`src/rtl/regfile_write_arbiter.sv`:
```
// Two-port write arbiter for the integer register file.
// Zero-fills x1..x31 after reset, then round-robins two writers.
module regfile_write_arbiter #(
  parameter int ADDR_W = 5,
  parameter int DATA_W = 32
) (
  input  logic              clk,
  input  logic              rst,
  input  logic              req0_valid,
  input  logic [ADDR_W-1:0] req0_addr,
  input  logic [DATA_W-1:0] req0_data,
  output logic              req0_ready,
  input  logic              req1_valid,
  input  logic [ADDR_W-1:0] req1_addr,
  input  logic [DATA_W-1:0] req1_data,
  output logic              req1_ready,
  output logic              rf_we,
  output logic [ADDR_W-1:0] rf_waddr,
  output logic [DATA_W-1:0] rf_wdata,
  output logic              init_done
);

  typedef enum logic {
    CLEAR,
    ARB
  } state_t;

  state_t            state;
  state_t            stateNext;
  logic [ADDR_W-1:0] clrCnt;
  logic [ADDR_W-1:0] clrCntNext;
  logic              prio;
  logic              prioNext;
  logic              weNext;
  logic [ADDR_W-1:0] waddrNext;
  logic [DATA_W-1:0] wdataNext;
  logic              initNext;

  logic              gnt0;
  logic              gnt1;
  logic              xfer;
  logic [ADDR_W-1:0] gntAddr;
  logic [DATA_W-1:0] gntData;

  // Grants look only at valids, prio and state.
  always_comb begin
    gnt0 = 1'b0;
    gnt1 = 1'b0;
    if (state == ARB && !rst) begin
      gnt0 = req0_valid & (~req1_valid | ~prio);
      gnt1 = req1_valid & (~req0_valid | prio);
    end
  end

  assign req0_ready = gnt0;
  assign req1_ready = gnt1;
  assign xfer       = gnt0 | gnt1;
  assign gntAddr    = gnt1 ? req1_addr : req0_addr;
  assign gntData    = gnt1 ? req1_data : req0_data;

  always_comb begin
    stateNext  = state;
    clrCntNext = clrCnt;
    prioNext   = prio;
    weNext     = 1'b0;
    waddrNext  = rf_waddr;
    wdataNext  = rf_wdata;
    initNext   = init_done;
    unique case (state)
      CLEAR: begin
        weNext     = 1'b1;
        waddrNext  = clrCnt;
        wdataNext  = '0;
        clrCntNext = clrCnt + 1'b1;
        if (&clrCnt) begin
          stateNext = ARB;
          initNext  = 1'b1;
        end
      end
      ARB: begin
        if (xfer) begin
          // x0 writes are accepted but never reach the file.
          weNext    = |gntAddr;
          waddrNext = gntAddr;
          wdataNext = gntData;
          prioNext  = ~gnt1;
        end
      end
      default: ;
    endcase
  end

  always_ff @(posedge clk or posedge rst) begin
    if (rst) begin
      state     <= CLEAR;
      clrCnt    <= ADDR_W'(1);
      prio      <= 1'b0;
      rf_we     <= 1'b0;
      rf_waddr  <= '0;
      rf_wdata  <= '0;
      init_done <= 1'b0;
    end else begin
      state     <= stateNext;
      clrCnt    <= clrCntNext;
      prio      <= prioNext;
      rf_we     <= weNext;
      rf_waddr  <= waddrNext;
      rf_wdata  <= wdataNext;
      init_done <= initNext;
    end
  end

endmodule

```
`config.mk`:
```
export PLATFORM = ihp-sg13g2
export DESIGN_NAME = regfile_write_arbiter
export DESIGN_NICKNAME = d
export VERILOG_FILES = /design/src/rtl/regfile_write_arbiter.sv
export SDC_FILE = /design/constraint.sdc
export NUM_CORES = 1
export LEC_CHECK = 0
export BUFFER_PORTS_ARGS = -buffer_cell sg13g2_buf_1
export CAP_MARGIN = 40
export CORE_UTILIZATION = 44
export DETAILED_ROUTE_END_ITERATION = 10
export PLACE_DENSITY = 0.88
export SLEW_MARGIN = 20
export SYNTH_ARGS = -nofsm -noshare
export SYNTH_HDL_FRONTEND = slang
export SYNTH_SLANG_ARGS = --single-unit
```
`constraint.sdc`:
```
create_clock -name clk -period 1.15 [get_ports clk]
set_input_delay 0.115 -clock clk [delete_from_list [all_inputs] [get_ports clk]]
set_output_delay 0.115 -clock clk [all_outputs]
set_load 0.01 [all_outputs]
```
`ihp-sg13g2_excerpts/config.mk`:
```
# Excerpt of ihp-sg13g2/config.mk
# A value set with ?= is a default, which the design's own settings replace.
export DONT_USE_CELLS += \
sg13g2_lgcp_1 \
sg13g2_sighold \
sg13g2_slgcp_1 \
sg13g2_dfrbp_2
export IO_PLACER_V ?= Metal2
export IO_PLACER_H ?= Metal3
export CORE_MARGIN ?= 17.5
export PLACE_DENSITY ?= 0.65
export MIN_ROUTING_LAYER    ?= Metal2
export MAX_ROUTING_LAYER    ?= Metal5
```
`ihp-sg13g2_excerpts/tech.lef`:
```
# Excerpt of ihp-sg13g2/lef/sg13g2_tech.lef
LAYER Metal2
  TYPE ROUTING ;
  DIRECTION VERTICAL ;
  PITCH 0.48 ;
  WIDTH 0.20 ;
END Metal2
LAYER Metal3
  TYPE ROUTING ;
  DIRECTION HORIZONTAL ;
  PITCH 0.42 ;
  WIDTH 0.20 ;
END Metal3
LAYER Metal4
  TYPE ROUTING ;
  DIRECTION VERTICAL ;
  PITCH 0.48 ;
  WIDTH 0.20 ;
END Metal4
LAYER Metal5
  TYPE ROUTING ;
  DIRECTION HORIZONTAL ;
  PITCH 0.42 ;
  WIDTH 0.20 ;
END Metal5
# Excerpt of ihp-sg13g2/lef/sg13g2_stdcell.lef
SITE CoreSite
  CLASS CORE ;
  SIZE 0.48 BY 3.78 ;
END CoreSite
```
`ihp-sg13g2_excerpts/setRC.tcl`:
```
# Excerpt of ihp-sg13g2/setRC.tcl
# kohm/um and pF/um, for estimates until the routed wires are extracted.
set_layer_rc -layer Metal2 -resistance 2.53519E-03 -capacitance 1.69121E-04
set_layer_rc -layer Metal3 -resistance 1.54329E-03 -capacitance 1.82832E-04
set_layer_rc -layer Metal4 -resistance 6.31424E-04 -capacitance 1.66454E-04
set_layer_rc -layer Metal5 -resistance 6.84051E-04 -capacitance 8.57431E-05
set_wire_rc -signal -resistance 2.07259E-03 -capacitance 1.73072E-04
set_wire_rc -clock -resistance 2.48603E-03 -capacitance 1.44812E-04
```
`ihp-sg13g2_excerpts/cells.lib`:
```
/* An excerpt, not the whole library; the values are those that the flow read. Cells: for some kinds
   of gate, the type with the most total area after synthesis of run 1. It also covers part of the
   worst setup path after layout of run 1. Some of that path's arcs have their delay table, with
   only the index points near the path's slews and loads. Further tables are examples, with their
   first few index points only. Other cells, attributes and tables are omitted. */
/* ihp-sg13g2/lib/sg13g2_stdcell_typ_1p20V_25C.lib */
library (sg13g2_stdcell_typ_1p20V_25C) {
  delay_model : table_lookup;
  capacitive_load_unit (1,pf);
  leakage_power_unit : "1pW";
  time_unit : "1ns";
  voltage_unit : "1V";
  nom_temperature : 25;
  nom_voltage : 1.2;
  operating_conditions (sg13g2_stdcell_typ_1p20V_25C) {
    process : 1;
    temperature : 25;
    voltage : 1.2;
  }
  lu_table_template (TIMING_DELAY_7x7ds1) {
    variable_1 : input_net_transition;
    variable_2 : total_output_net_capacitance;
  }
  power_lut_template (passive_POWER_7x1ds1) {
    variable_1 : input_transition_time;
  }
  cell (sg13g2_a21oi_1) {
    area : 9.072;
    cell_leakage_power : 114.477;
    pin (Y) {
      direction : "output";
      function : "!((A1*A2)+B1)";
      max_capacitance : 0.3;
    }
    pin (A1) {
      direction : "input";
      capacitance : 0.00301392;
    }
    pin (A2) {
      direction : "input";
      capacitance : 0.00304949;
    }
    pin (B1) {
      direction : "input";
      capacitance : 0.00287829;
    }
  }
  cell (sg13g2_buf_2) {
    area : 9.072;
    pin (X) {
      direction : "output";
      function : "A";
      max_capacitance : 0.6;
      timing () {
        related_pin : "A";
        timing_sense : positive_unate;
        timing_type : combinational;
        cell_rise (TIMING_DELAY_7x7ds1) {
          index_1 ("0.0186, 0.0966");
          index_2 ("0.001, 0.0468");
          values ( \
            "0.0560683, 0.126202", \
            "0.0935084, 0.164723" \
          );
        }
      }
    }
    pin (A) {
      direction : "input";
      capacitance : 0.00261926;
    }
  }
  cell (sg13g2_buf_8) {
    area : 23.5872;
    pin (X) {
      direction : "output";
      function : "A";
      max_capacitance : 2.4;
      timing () {
        related_pin : "A";
        timing_sense : positive_unate;
        timing_type : combinational;
        cell_fall (TIMING_DELAY_7x7ds1) {
          index_1 ("0.0186, 0.0966");
          index_2 ("0.001, 0.1872");
          values ( \
            "0.0630408, 0.128584", \
            "0.100198, 0.166951" \
          );
        }
      }
    }
    pin (A) {
      direction : "input";
      capacitance : 0.00856578;
    }
  }
  cell (sg13g2_dfrbpq_1) {
    area : 48.9888;
    cell_leakage_power : 510.516;
    pin (Q) {
      direction : "output";
      function : "IQ";
      max_capacitance : 0.3;
    }
    pin (CLK) {
      direction : "input";
      capacitance : 0.00276968;
      internal_power () {
        rise_power (passive_POWER_7x1ds1) {
          index_1 ("0.0186, 0.0966, 0.174");
          values ( \
            "0.0110468, 0.0106605, 0.0106869" \
          );
        }
      }
    }
    pin (D) {
      direction : "input";
      capacitance : 0.00141962;
    }
    pin (RESET_B) {
      direction : "input";
      capacitance : 0.00508666;
    }
    ff (IQ,IQN) {
      clear : "RESET_B'";
      clocked_on : "CLK";
      next_state : "D";
    }
  }
  cell (sg13g2_dfrbpq_2) {
    area : 50.8032;
    pin (Q) {
      direction : "output";
      function : "IQ";
      max_capacitance : 0.6;
      timing () {
        related_pin : "CLK";
        timing_sense : non_unate;
        timing_type : rising_edge;
        cell_rise (TIMING_DELAY_7x7ds1) {
          index_1 ("0.0186, 0.0966");
          index_2 ("0.001, 0.0468");
          values ( \
            "0.167479, 0.239245", \
            "0.205028, 0.276785" \
          );
        }
      }
    }
    pin (CLK) {
      direction : "input";
      capacitance : 0.00277906;
    }
    pin (D) {
      direction : "input";
      capacitance : 0.00142328;
    }
    pin (RESET_B) {
      direction : "input";
      capacitance : 0.00513072;
    }
    ff (IQ,IQN) {
      clear : "RESET_B'";
      clocked_on : "CLK";
      next_state : "D";
    }
  }
  cell (sg13g2_inv_1) {
    area : 5.4432;
    pin (Y) {
      direction : "output";
      function : "!(A)";
      max_capacitance : 0.3;
      timing () {
        related_pin : "A";
        timing_sense : negative_unate;
        timing_type : combinational;
        cell_rise (TIMING_DELAY_7x7ds1) {
          index_1 ("0.0186, 0.0966, 0.174");
          index_2 ("0.001, 0.0234");
          values ( \
            "0.0205647, 0.0848969", \
            "0.0398334, 0.127379", \
            "0.0494593, 0.16103" \
          );
        }
      }
    }
    pin (A) {
      direction : "input";
      capacitance : 0.00286745;
    }
  }
  cell (sg13g2_nand3b_1) {
    area : 12.7008;
    pin (Y) {
      direction : "output";
      function : "!(!A_N*B*C)";
      max_capacitance : 0.3;
      timing () {
        related_pin : "C";
        timing_sense : negative_unate;
        timing_type : combinational;
        cell_fall (TIMING_DELAY_7x7ds1) {
          index_1 ("0.0186, 0.0966");
          index_2 ("0.001, 0.0234");
          values ( \
            "0.0602347, 0.196311", \
            "0.0852217, 0.226951" \
          );
        }
      }
    }
    pin (A_N) {
      direction : "input";
      capacitance : 0.00222256;
    }
    pin (B) {
      direction : "input";
      capacitance : 0.00297309;
    }
    pin (C) {
      direction : "input";
      capacitance : 0.00298984;
    }
  }
  cell (sg13g2_nor2_1) {
    area : 7.2576;
    cell_leakage_power : 82.9235;
    pin (Y) {
      direction : "output";
      function : "!(A+B)";
      max_capacitance : 0.3;
    }
    pin (A) {
      direction : "input";
      capacitance : 0.00304068;
    }
    pin (B) {
      direction : "input";
      capacitance : 0.00291906;
    }
  }
  cell (sg13g2_o21ai_1) {
    area : 9.072;
    cell_leakage_power : 126.64;
    pin (Y) {
      direction : "output";
      function : "!((A1+A2)*B1)";
      max_capacitance : 0.3;
    }
    pin (A1) {
      direction : "input";
      capacitance : 0.00337155;
    }
    pin (A2) {
      direction : "input";
      capacitance : 0.0033406;
    }
    pin (B1) {
      direction : "input";
      capacitance : 0.00320963;
    }
  }
  cell (sg13g2_or2_2) {
    area : 10.8864;
    pin (X) {
      direction : "output";
      function : "(A+B)";
      max_capacitance : 0.6;
      timing () {
        related_pin : "B";
        timing_sense : positive_unate;
        timing_type : combinational;
        cell_fall (TIMING_DELAY_7x7ds1) {
          index_1 ("0.0186, 0.0966, 0.174");
          index_2 ("0.001, 0.0468, 0.078");
          values ( \
            "0.114227, 0.192783, 0.230313", \
            "0.148559, 0.22736, 0.2652", \
            "0.176515, 0.256731, 0.294816" \
          );
        }
      }
    }
    pin (A) {
      direction : "input";
      capacitance : 0.00245609;
    }
    pin (B) {
      direction : "input";
      capacitance : 0.00228363;
    }
  }
}
```
# --- The excerpt's cells in the synthesized netlist of run 1 ---
synth_cell_usage:
  columns: ["lib_cell", "n", "area_um2"]
  rows:
  - ["dfrbpq_1", 46, 2253.5]
  - ["o21ai_1", 39, 353.8]
  - ["a21oi_1", 37, 335.7]
  - ["nor2_1", 39, 283.0]
  - ["buf_2", 5, 45.4]
  - ["inv_1", 5, 27.2]
  - ["buf_8", 1, 23.6]
  - ["nand3b_1", 1, 12.7]
  - ["other types (20)", 80, 925.3]
  - ["all cells", 253, 4260.1]

# --- Worst setup path after layout of run 1, arc by arc ---
# Loads are pin plus wire capacitance. Wire resistance can move a delay away from a plain table lookup.
layout_path_start:
  kind: "register -> output"
  launch_clock_arrival_ns: 0.2211
layout_arcs:
  columns: ["lib_cell", "pins", "edge_in_out", "input_wire_delay_ns", "input_transition_ns", "output_load_pF", "cell_delay_ns", "out_arrival_ns"]
  rows:
  - ["dfrbpq_2", "CLK->Q", "rise->rise", 0.0000, 0.0470, 0.0173, 0.2066, 0.4278]
  - ["nand3b_1", "C->Y", "rise->fall", 0.0001, 0.0477, 0.0062, 0.1018, 0.5296]
  - ["or2_2", "B->X", "fall->fall", 0.0000, 0.0831, 0.0177, 0.1713, 0.7008]
  - ["buf_8", "A->X", "fall->fall", 0.0003, 0.0536, 0.0247, 0.0881, 0.7892]
  - ["buf_8", "A->X", "fall->fall", 0.0002, 0.0255, 0.0387, 0.0793, 0.8687]
  - ["inv_1", "A->Y", "fall->rise", 0.0009, 0.0292, 0.0033, 0.0301, 0.8997]
  - ["buf_2", "A->X", "rise->rise", 0.0000, 0.0232, 0.0138, 0.0779, 0.9776]
layout_path_end:
  t_arrival_ns: 0.9777
  t_required_ns: 1.0350
  slack_ns: 0.0573

==> flow_metrics.py, run 1 <==
metrics = {
    "status": {
        "status": "finished, final reports clean",
    },
    "cts": {
        "clk_latency_ns": 0.22,
        "h-tree-depth": 3,
        "path_clk_slew_ns": 0.05,
        "tritoncts": "done",
        "cts_buffers": 9,
        "cts_root_buffer": "buf_4",
        "cts_hold_buf": 0,
        "clockBufferDepth": 2,
        "clock_sinks": 46,
    },
    "drt": {
        "routed-wl-metal3_microns": 4620,
        "wl_per_cell_microns": 24.9,
        "via_count": 2262,
        "wl_metal2_microns": 5390,
        "wl_metal4_microns": 266,
        "routed_wl_microns": 10300,
        "drtIter0Drc": 106,
        "drc": 0,
        "drt-vias-per-instance": 5.49,
        "final_antenna_net_count": 0,
        "drt_first_pass_iters": 4,
    },
    "pwr": {
        "finalPower_uw": 3680,
        "switching_share": 0.199,
        "p_switching_uw": 730,
        "clock_power_share": 0.171,
        "internal_power_uw": 2940,
        "pwr-share-comb": 0.161,
        "ir_drop_v": 0.0126,
        "power_density_nw_per_um2": 676,
        "seqPwrFrac": 0.669,
        "leakagePower_uw": 0.264,
    },
    "critical_path": {
        "crit_family": "buffers and inverters",
        "critical_path_arrival_ns": 0.98,
        "cp_max_fo": 8,
        "worstSetupPathType": "flip-flop to primary output",
        "cp_slowest_cell": "dfrbpq_2",
        "max_stage_delay_ns": 0.21,
        "crit_top_cell": "buf_8",
        "cp_cell_sequence": "nand3b_1 -> or2_2 -> buf_8 -> buf_8 -> inv_1 -> buf_2",
        "critPathLaunchType": "flip-flop",
        "path_buf_inv": 4,
        "critical_path_required_ns": 1.03,
        "cp-end-kind": "primary output",
    },
    "placement": {
        "gp_congestion": 0.595,
        "place_ws_ns": 0.00147,
        "dp_cells": 392,
        "place_hpwl_microns": 8510,
        "io_buffers": 118,
    },
    "yosys": {
        "ys_types": 28,
        "synth_seq_cells": 46,
        "synth_area_sq_um": 4260,
        "synthFlopType": "dfrbpq_1",
        "yosys_warnings": 1,
        "avgSynthCellArea_sq_um": 16.8,
        "synth.net_count": 331,
        "ys_seq_area_frac": 0.529,
        "postSynthCellCount": 253,
    },
    "min_path": {
        "min_path_type": "input pin to flip-flop",
    },
    "timing": {
        "slew_viol_final": 0,
        "finalClockSkew_ns": 0.00576,
        "finalHoldViolCount": 0,
        "drv_fanout": 0,
        "worst_slack_ns": 0.0573,
        "slew_headroom": 0.904,
        "worstMarginPinSlew_ns": 0.242,
        "fin_hold_ws_ns": 0.0527,
        "setup_violations": 0,
        "fmax_mhz": 915,
        "final.period_utilization": 0.950,
        "fin_tns_setup_ns": 0,
        "finalCriticalPeriod_ns": 1.09,
    },
    "global_routing": {
        "grt_start_max_net_pins": 9,
        "grt_pass1_wl_microns": 15700,
        "grt-ovfl-total": 0,
        "antenna_found_initial": 0,
        "first_global_vias": 2378,
        "grt.total_usage": 0.0790,
    },
    "die": {
        "die_h_microns": 133,
        "dieArea_sq_um": 17800,
        "die_w_microns": 133,
        "taps": 0,
        "io_pins": 119,
        "coreArea_sq_um": 9250,
        "initial_utilization": 0.460,
        "rows": 25,
    },
    "cells_and_area": {
        "fin_nets": 490,
        "layout.cells.non_filler": 412,
        "diodes": 0,
        "drive_gt1_frac": 0.0995,
        "area_delta_synth_final_pct": 27.6,
    },
    "job": {
        "cap_viol_max_count": 0,
    },
}
[final timing paths]
kind / cells past startpoint / to / slack [ns] / from
min in group asynchronous: 2 / rf_we$_DFF_PP0_ / 0.24 / rst
hold reg to reg: 2 / init_done$_DFFE_PP0P_ / 0.29 / init_done$_DFFE_PP0P_
setup / recovery: 6 / req0_ready / 0.06 / state$_DFF_PP0_
hold / removal: 3 / rf_wdata[19]$_DFFE_PP0P_ / 0.05 / req1_data[19]
setup reg to reg: 6 / rf_waddr[0]$_DFFE_PP0P_ / 0.09 / state$_DFF_PP0_
max in group asynchronous: 3 / clrCnt[0]$_DFFE_PP1N_ / 0.60 / rst
[layout by cell type (no fill, tap or decap), types with 2 or more instances in the layout]
cell,Yosys,final
a21o_1,3,3
a21oi_1,37,37
a221oi_1,2,2
a22oi_1,2,2
and2_1,2,2
buf_1,4,141
buf_2,5,15
buf_4,3,12
buf_8,1,6
dfrbpq_1,46,45
inv_1,5,5
inv_2,0,2
mux2_1,4,4
nand2_1,34,34
nand3_1,3,3
nand4_1,2,2
nor2_1,39,39
nor2b_1,4,4
nor4_1,2,2
o21ai_1,39,39
xnor2_1,4,4
[flip-flops by register name, indices dropped and copies added (netlist names)]
signal     flops
rf_wdata      32
clrCnt         5
rf_waddr       5
init_done      1
prio           1
rf_we          1
state          1
[cells in the mapped netlist (all sizes together) (2+ instances only)]
cell     n  share of area
a21o     3         0.0089
a21oi   38          0.082
a221oi   2         0.0068
a22oi    2         0.0051
and2     2         0.0043
buf     17          0.076
dfrbpq  46           0.53
inv      6         0.0089
mux2     4          0.017
nand2   34          0.058
nand3    3         0.0064
nand4    2         0.0051
nor2    39          0.066
nor2b    5          0.011
nor4     2         0.0051
o21ai   39          0.083
or2      2         0.0043
xnor2    4          0.014
[cell type report]
cell class	instances	area (sq um)
fill	528	3820
timing repair buffer	165	1340
clock inverter	2	10.9
inverter	6	41.7
multi-input combinational	184	1650
clock buffer	9	131
sequential	46	2260
[per-stage QoR]
stage	area, sq um	util
floorplan	4260	-
global placement	5170	0.558
detailed placement	5170	0.558
CTS	5370	0.580
global route	5440	0.587
finish	5440	0.587
[cells by family after synthesis]
| logic type | count (synthesis) | synth area share |
|---|---|---|
| flops | 46 | 0.529 |
| buf+inv | 23 | 0.0848 |
| simple gates | 91 | 0.166 |
| mux | 4 | 0.0170 |
| compound gates | 84 | 0.186 |
| xor+xnor | 5 | 0.0170 |
[power by group through the flow]
stage | Clock, uW | Sequential (uW) | Combinational, uW
final | 627 | 2460 | 591
after global routing | 718 | 2470 | 665
after CTS | 645 | 2460 | 588
after detailed placement | 0 | 2480 | 576
after global placement | 0 | 2470 | 562
after floorplan | 0 | 2520 | 272
[worst min-delay path, delay by kind of cell]
family	cells	cell delay, ns
buf+inv	1	0.05
compound gates	1	0.05
simple gates	1	0.03
[metal layers]
metal,GRT usage,vias to the layer above,part of all wire
Metal1,-,1212,-
Metal2,0.197,1001,0.52
Metal3,0.126,49,0.45
Metal4,0.00132,0,0.026
Metal5,0,-,0
[repair_timing]
action / CTS / global route
endpoints found under the setup margin: 13 / 29
pin swaps: 2 / 2
resized for setup: 3 / 13
setup buffers: 5 / 4
cloned: 0 / 0
Note: power is estimated with default switching activity, not from simulation.
==> inputs of run 2 (changes only) <==
--- a/config.mk
+++ b/config.mk
@@ -5,7 +5,7 @@
 export SDC_FILE = /design/constraint.sdc
 export NUM_CORES = 1
 export LEC_CHECK = 0
-export BUFFER_PORTS_ARGS = -buffer_cell sg13g2_buf_1
+export BUFFER_PORTS_ARGS = -buffer_cell sg13g2_buf_2
 export CAP_MARGIN = 40
 export CORE_UTILIZATION = 44
 export DETAILED_ROUTE_END_ITERATION = 10
==> run 2 against run 1 <==
Against the previous run:
- sequential cell count stayed put
- maximum frequency is 4.5% lower
- core utilization is 2.1 points higher
- clock power is 0.6% higher
- die area stayed put
- sequential share of layout area is 1.4 points lower
- worst setup slack worse by 0.052 ns
- non-clock buffer count is 1 higher
- combinational power is 14% higher
- power is 2.3% higher
- register-to-register slack worse by 0.08 ns
- global-route usage is 0.086 points higher
- highest routed layer unchanged
==> flow_metrics.py, run 2 (synthesized netlist as in run 1, its figures left out) <==
metrics = {
    "status": {
        "status": "finished, final reports clean",
    },
    "cells_and_area": {
        "area_delta_synth_final_pct": 32.2,
        "fin_nets": 491,
        "nFillCells": 508,
        "largestRegisters": "rf_wdata: 32 flops, clrCnt: 5 flops, rf_waddr: 5 flops",
        "multi_input_area_sq_um": 1660,
        "ff_latch_area_sq_um": 2260,
        "fin_util": 0.609,
        "diodes": 0,
        "layout_common_cells": "buf_2, dfrbpq_1, o21ai_1, nor2_1, a21oi_1",
        "drive_gt1_frac": 0.370,
        "largest_reg_flops": 32,
        "final_common_cell": "buf_2",
        "layout.cells.non_filler": 413,
        "regMostFlops": "rf_wdata",
    },
    "critical_path": {
        "r2r-end": "rf_wdata[5]$_DFFE_PP0P_",
        "cp-end-kind": "flip-flop",
        "cp_max_fo": 7,
        "timing.rr.start": "state$_DFF_PP0_",
        "cp_cell_sequence": "nor2b_2 -> nand3_1 -> buf_2 -> inv_4 -> buf_2 -> buf_8 -> buf_1 -> nand2_1 -> a21oi_1",
        "worstSetupPathType": "flip-flop to flip-flop",
        "critical_path_arrival_ns": 1.24,
        "critPathLaunchType": "flip-flop",
        "rrSetupSlack_ns": 0.006,
        "cp_slowest_cell": "dfrbpq_2",
        "crit_top_cell": "buf_2",
        "critical_path_required_ns": 1.25,
        "max_stage_delay_ns": 0.21,
        "reg2reg_depth": 9,
    },
    "placement": {
        "gp_congestion": 0.579,
        "io_buffers": 118,
        "dp_cells": 392,
        "place_hpwl_microns": 8590,
    },
    "die": {
        "die_w_microns": 133,
        "coreArea_sq_um": 9250,
        "die_h_microns": 133,
        "io_pins": 119,
        "dieArea_sq_um": 17800,
        "initial_utilization": 0.460,
        "taps": 0,
        "rows": 25,
    },
    "pwr": {
        "finalPower_uw": 3760,
        "seqPwrFrac": 0.654,
        "leakagePower_uw": 0.260,
        "pwr-share-comb": 0.179,
        "power_density_nw_per_um2": 668,
        "switching_share": 0.199,
        "ir_drop_v": 0.00833,
        "clock_power_share": 0.168,
        "p_switching_uw": 750,
        "internal_power_uw": 3010,
    },
    "timing": {
        "fin_hold_ws_ns": 0.0538,
        "finalHoldViolCount": 0,
        "rsz0062_at_grt": "true",
        "worstMarginPinSlew_ns": 0.227,
        "finalCriticalPeriod_ns": 1.14,
        "fmax_mhz": 874,
        "slew_headroom": 0.910,
        "final.period_utilization": 0.995,
        "slew_viol_final": 0,
        "finalClockSkew_ns": 0.00387,
        "setup_violations": 0,
        "drv_fanout": 0,
        "fin_tns_setup_ns": 0,
    },
    "global_routing": {
        "grt-ovfl-total": 0,
        "first_global_vias": 2293,
        "grt_pass1_wl_microns": 15700,
        "grt_start_max_net_pins": 9,
        "grt.total_usage": 0.0798,
        "antenna_found_initial": 0,
    },
    "min_path": {
        "min_path_type": "input pin to flip-flop",
        "hold_depth": 3,
        "worstHoldEndpoint": "rf_wdata[12]$_DFFE_PP0P_",
        "min_from": "req1_data[12]",
    },
    "cts": {
        "clock_sinks": 46,
        "clk_latency_ns": 0.22,
        "cts_root_buffer": "buf_4",
        "h-tree-depth": 3,
        "path_clk_slew_ns": 0.05,
        "cts_buffers": 9,
        "clockBufferDepth": 2,
        "tritoncts": "done",
    },
    "drt": {
        "drt-vias-per-instance": 5.57,
        "drc": 0,
        "final_antenna_net_count": 0,
        "wl_per_cell_microns": 25.9,
        "drt_first_pass_iters": 4,
        "drtIter0Drc": 110,
        "routed-wl-metal3_microns": 4650,
        "via_count": 2301,
        "routed_wl_microns": 10700,
        "wl_metal4_microns": 240,
        "wl_metal2_microns": 5790,
    },
    "job": {
        "cap_viol_max_count": 0,
    },
}
## run 2: cell types whose count changed in the layout (fill, tap and decap cells not counted), sizes merged
cell	previous run	this run
buf	174	175
## run 2: final cells by class
type	instances	area share
Clock buffer	9	0.0232
Clock inverter	2	0.00193
Inverter	6	0.00709
Multi-Input combinational cell	184	0.294
Sequential cell	46	0.400
Timing Repair Buffer	166	0.273
## run 2: metrics by stage
step	cell area (sq um)	setup WS, ns
2_1_floorplan	4260	0.263
4_1_cts	5540	0.00661
5_1_grt	5630	-0.0515
3_5_place_dp	5340	0.0474
3_3_place_gp	5340	0.101
6_report	5630	0.00561
## run 2: worst max-delay path by stage
stage	startpoint	slack, ns	end
6_report	state$_DFF_PP0_	0.006	rf_wdata[5]$_DFFE_PP0P_
5_1_grt	state$_DFF_PP0_	-0.05	rf_wdata[5]$_DFFE_PP0P_
4_1_cts	state$_DFF_PP0_	0.007	rf_waddr[0]$_DFFE_PP0P_
3_5_place_dp	state$_DFF_PP0_	0.05	rf_wdata[0]$_DFFE_PP0P_
3_3_place_gp	state$_DFF_PP0_	0.10	rf_wdata[24]$_DFFE_PP0P_
2_1_floorplan	state$_DFF_PP0_	0.26	rf_wdata[0]$_DFFE_PP0P_
## run 2: critical path, delay by kind of cell, from the launching register on
family,cells,cell delay [ns]
flip-flops,1,0.21
AND/OR/NAND/NOR,3,0.30
AO/OA/AOI/OAI,1,0.08
buffers and inverters,5,0.42
## run 2: routing by layer
layer	vias up	global-route usage	share of wire
Metal4	0	0	0.022
Metal2	1027	0.207	0.54
Metal3	56	0.123	0.44
Metal1	1218	-	-
Metal5	-	0	0
## run 2: power groups by stage
stage | Sequential [uW] | Clock (uW) | Combinational [uW]
after global placement | 2470 | 0 | 627
after floorplan | 2520 | 0 | 272
after global routing | 2470 | 714 | 735
final | 2460 | 631 | 672
after detailed placement | 2480 | 0 | 644
after CTS | 2460 | 642 | 657
## run 2: repair_timing
item                                    in CTS  in global routing
setup buffers                                5                  6
gates resized for setup                      2                 12
pin swaps                                    3                  4
endpoints found under the setup margin       2                 27
hold buffers                                 0                  0
gates cloned                                 0                  0
==> inputs of run 3 (changes only) <==
--- a/config.mk
+++ b/config.mk
@@ -7,6 +7,7 @@
 export LEC_CHECK = 0
 export BUFFER_PORTS_ARGS = -buffer_cell sg13g2_buf_2
 export CAP_MARGIN = 40
+export CORE_ASPECT_RATIO = 1.1
 export CORE_UTILIZATION = 44
 export DETAILED_ROUTE_END_ITERATION = 10
 export PLACE_DENSITY = 0.88
==> run 3 against run 2 <==
Against the previous run:
- critical path depth is 4 lower
- maximum frequency is 3.9% higher
- global-route usage is 0.056 points higher
- critical endpoint is now rf_waddr[0]$_DFFE_PP0P_
==> flow_metrics.py, run 3 (synthesized netlist as in run 1, its figures left out) <==
metrics = {
    "status": {
        "status": "finished, final reports clean",
    },
    "global_routing": {
        "grt-ovfl-total": 0,
        "first_global_vias": 2360,
        "antenna_found_initial": 0,
        "grt_pass1_wl_microns": 15800,
        "grt.total_usage": 0.0804,
        "grt_start_max_net_pins": 9,
    },
    "die": {
        "initial_utilization": 0.466,
        "taps": 0,
        "coreArea_sq_um": 9150,
        "rows": 26,
        "dieArea_sq_um": 17800,
        "io_pins": 119,
        "die_h_microns": 138,
        "die_w_microns": 129,
    },
    "timing": {
        "drv_fanout": 0,
        "worstMarginPinSlew_ns": 0.227,
        "finalHoldViolCount": 0,
        "setup_violations": 0,
        "slew_headroom": 0.910,
        "fin_hold_ws_ns": 0.0475,
        "finalClockSkew_ns": 0.00672,
        "finalCriticalPeriod_ns": 1.10,
        "final.period_utilization": 0.958,
        "fmax_mhz": 908,
        "rsz0062_at_grt": "true",
        "slew_viol_final": 0,
    },
    "cells_and_area": {
        "largestRegisters": "rf_wdata: 32 flops, clrCnt: 5 flops, rf_waddr: 5 flops",
        "fin_nets": 489,
        "diodes": 0,
        "final_common_cell": "buf_2",
        "layout.cells.non_filler": 411,
        "layout_common_cells": "buf_2, dfrbpq_1, o21ai_1, nor2_1, a21oi_1",
        "fin_util": 0.619,
        "area_delta_synth_final_pct": 32.9,
        "largest_reg_flops": 32,
        "final_area_sq_um": 5660,
        "drive_gt1_frac": 0.367,
        "regMostFlops": "rf_wdata",
    },
    "cts": {
        "cts_buffers": 9,
        "clk_latency_ns": 0.23,
        "tritoncts": "done",
        "h-tree-depth": 3,
        "clockBufferDepth": 2,
        "cts_root_buffer": "buf_4",
        "path_clk_slew_ns": 0.05,
        "clock_sinks": 46,
        "cts_hold_buf": 0,
    },
    "drt": {
        "drc": 0,
        "drt-vias-per-instance": 5.63,
        "wl_per_cell_microns": 26.9,
        "drtIter0Drc": 146,
        "routed_wl_microns": 11100,
        "drt_first_pass_iters": 4,
        "final_antenna_net_count": 0,
        "via_count": 2312,
    },
    "critical_path": {
        "cp_max_fo": 5,
        "worstSetupPathType": "flip-flop to flip-flop",
        "critPathLaunchType": "flip-flop",
        "critical_path_arrival_ns": 1.21,
        "critical_path_required_ns": 1.26,
        "cp-end-kind": "flip-flop",
    },
    "placement": {
        "io_buffers": 118,
        "place_hpwl_microns": 8710,
        "placed_cell_area_sq_um": 5410,
        "gp_congestion": 0.545,
        "dp_cells": 393,
    },
    "min_path": {
        "min_path_type": "input pin to flip-flop",
    },
    "pwr": {
        "power_density_nw_per_um2": 667,
        "switching_share": 0.201,
        "internal_power_uw": 3020,
        "finalPower_uw": 3780,
        "ir_drop_v": 0.0232,
        "leakagePower_uw": 0.255,
        "pwr-share-comb": 0.181,
        "seqPwrFrac": 0.651,
        "p_switching_uw": 760,
        "clock_power_share": 0.168,
    },
    "job": {
        "cap_viol_max_count": 0,
    },
}
run 3: layout make-up:
type	instances	area, sq um
Fill cell	487	3490
Sequential cell	46	2260
Multi-Input combinational cell	184	1650
Timing Repair Buffer	164	1580
Clock buffer	9	131
Inverter	6	39.9
Clock inverter	2	10.9
run 3: worst paths after layout:
kind                                             from  depth (start not counted)                  endpoint  slack [ns]
max in group asynchronous                         rst                          4  rf_wdata[16]$_DFFE_PP0P_        0.50
worst max-delay path                  state$_DFF_PP0_                          5   rf_waddr[0]$_DFFE_PP0P_        0.05
worst min register to register  init_done$_DFFE_PP0P_                          2     init_done$_DFFE_PP0P_        0.29
min in group asynchronous                         rst                          3   rf_waddr[3]$_DFFE_PP0P_        0.35
worst min-delay path                    req1_data[25]                          3  rf_wdata[25]$_DFFE_PP0P_        0.05
worst max register to register        state$_DFF_PP0_                          5   rf_waddr[0]$_DFFE_PP0P_        0.05
run 3: metal layers:
layer   wire (microns)  up-vias  track usage
Metal1               -     1207            -
Metal2            6230     1062        0.209
Metal3            4610       43        0.121
Metal4             221        0            0
Metal5               0        -            0
run 3: power by group through the flow:
stage / Clock (uW) / Sequential [uW] / Combinational (uW)
floorplan: 0 / 2520 / 272
global placement: 0 / 2480 / 635
finish: 634 / 2460 / 683
CTS: 641 / 2460 / 664
detailed placement: 0 / 2480 / 658
global route: 702 / 2470 / 745
run 3: stage by stage:
| step | TNS [ns] | worst slack, ns |
|---|---|---|
| floorplan | 0 | 0.263 |
| global placement | 0 | 0.0937 |
| detailed placement | 0 | 0.0177 |
| CTS | 0 | 0.00725 |
| global route | -0.297 | -0.0497 |
| finish | 0 | 0.0483 |
run 3: worst max-delay path, cell delays in order (launching register included):
cell	delay, ns
dfrbpq_2	0.20
nor2b_2	0.13
nand3_1	0.18
buf_2	0.16
a221oi_1	0.21
o21ai_1	0.10
run 3: what timing repair did:
| action | CTS | global route |
|---|---|---|
| pin swaps | 2 | 3 |
| endpoints found under the setup margin | 1 | 33 |
| setup buffers | 3 | 5 |
| hold endpoints to repair | 0 | 0 |
| resized for setup | 1 | 13 |
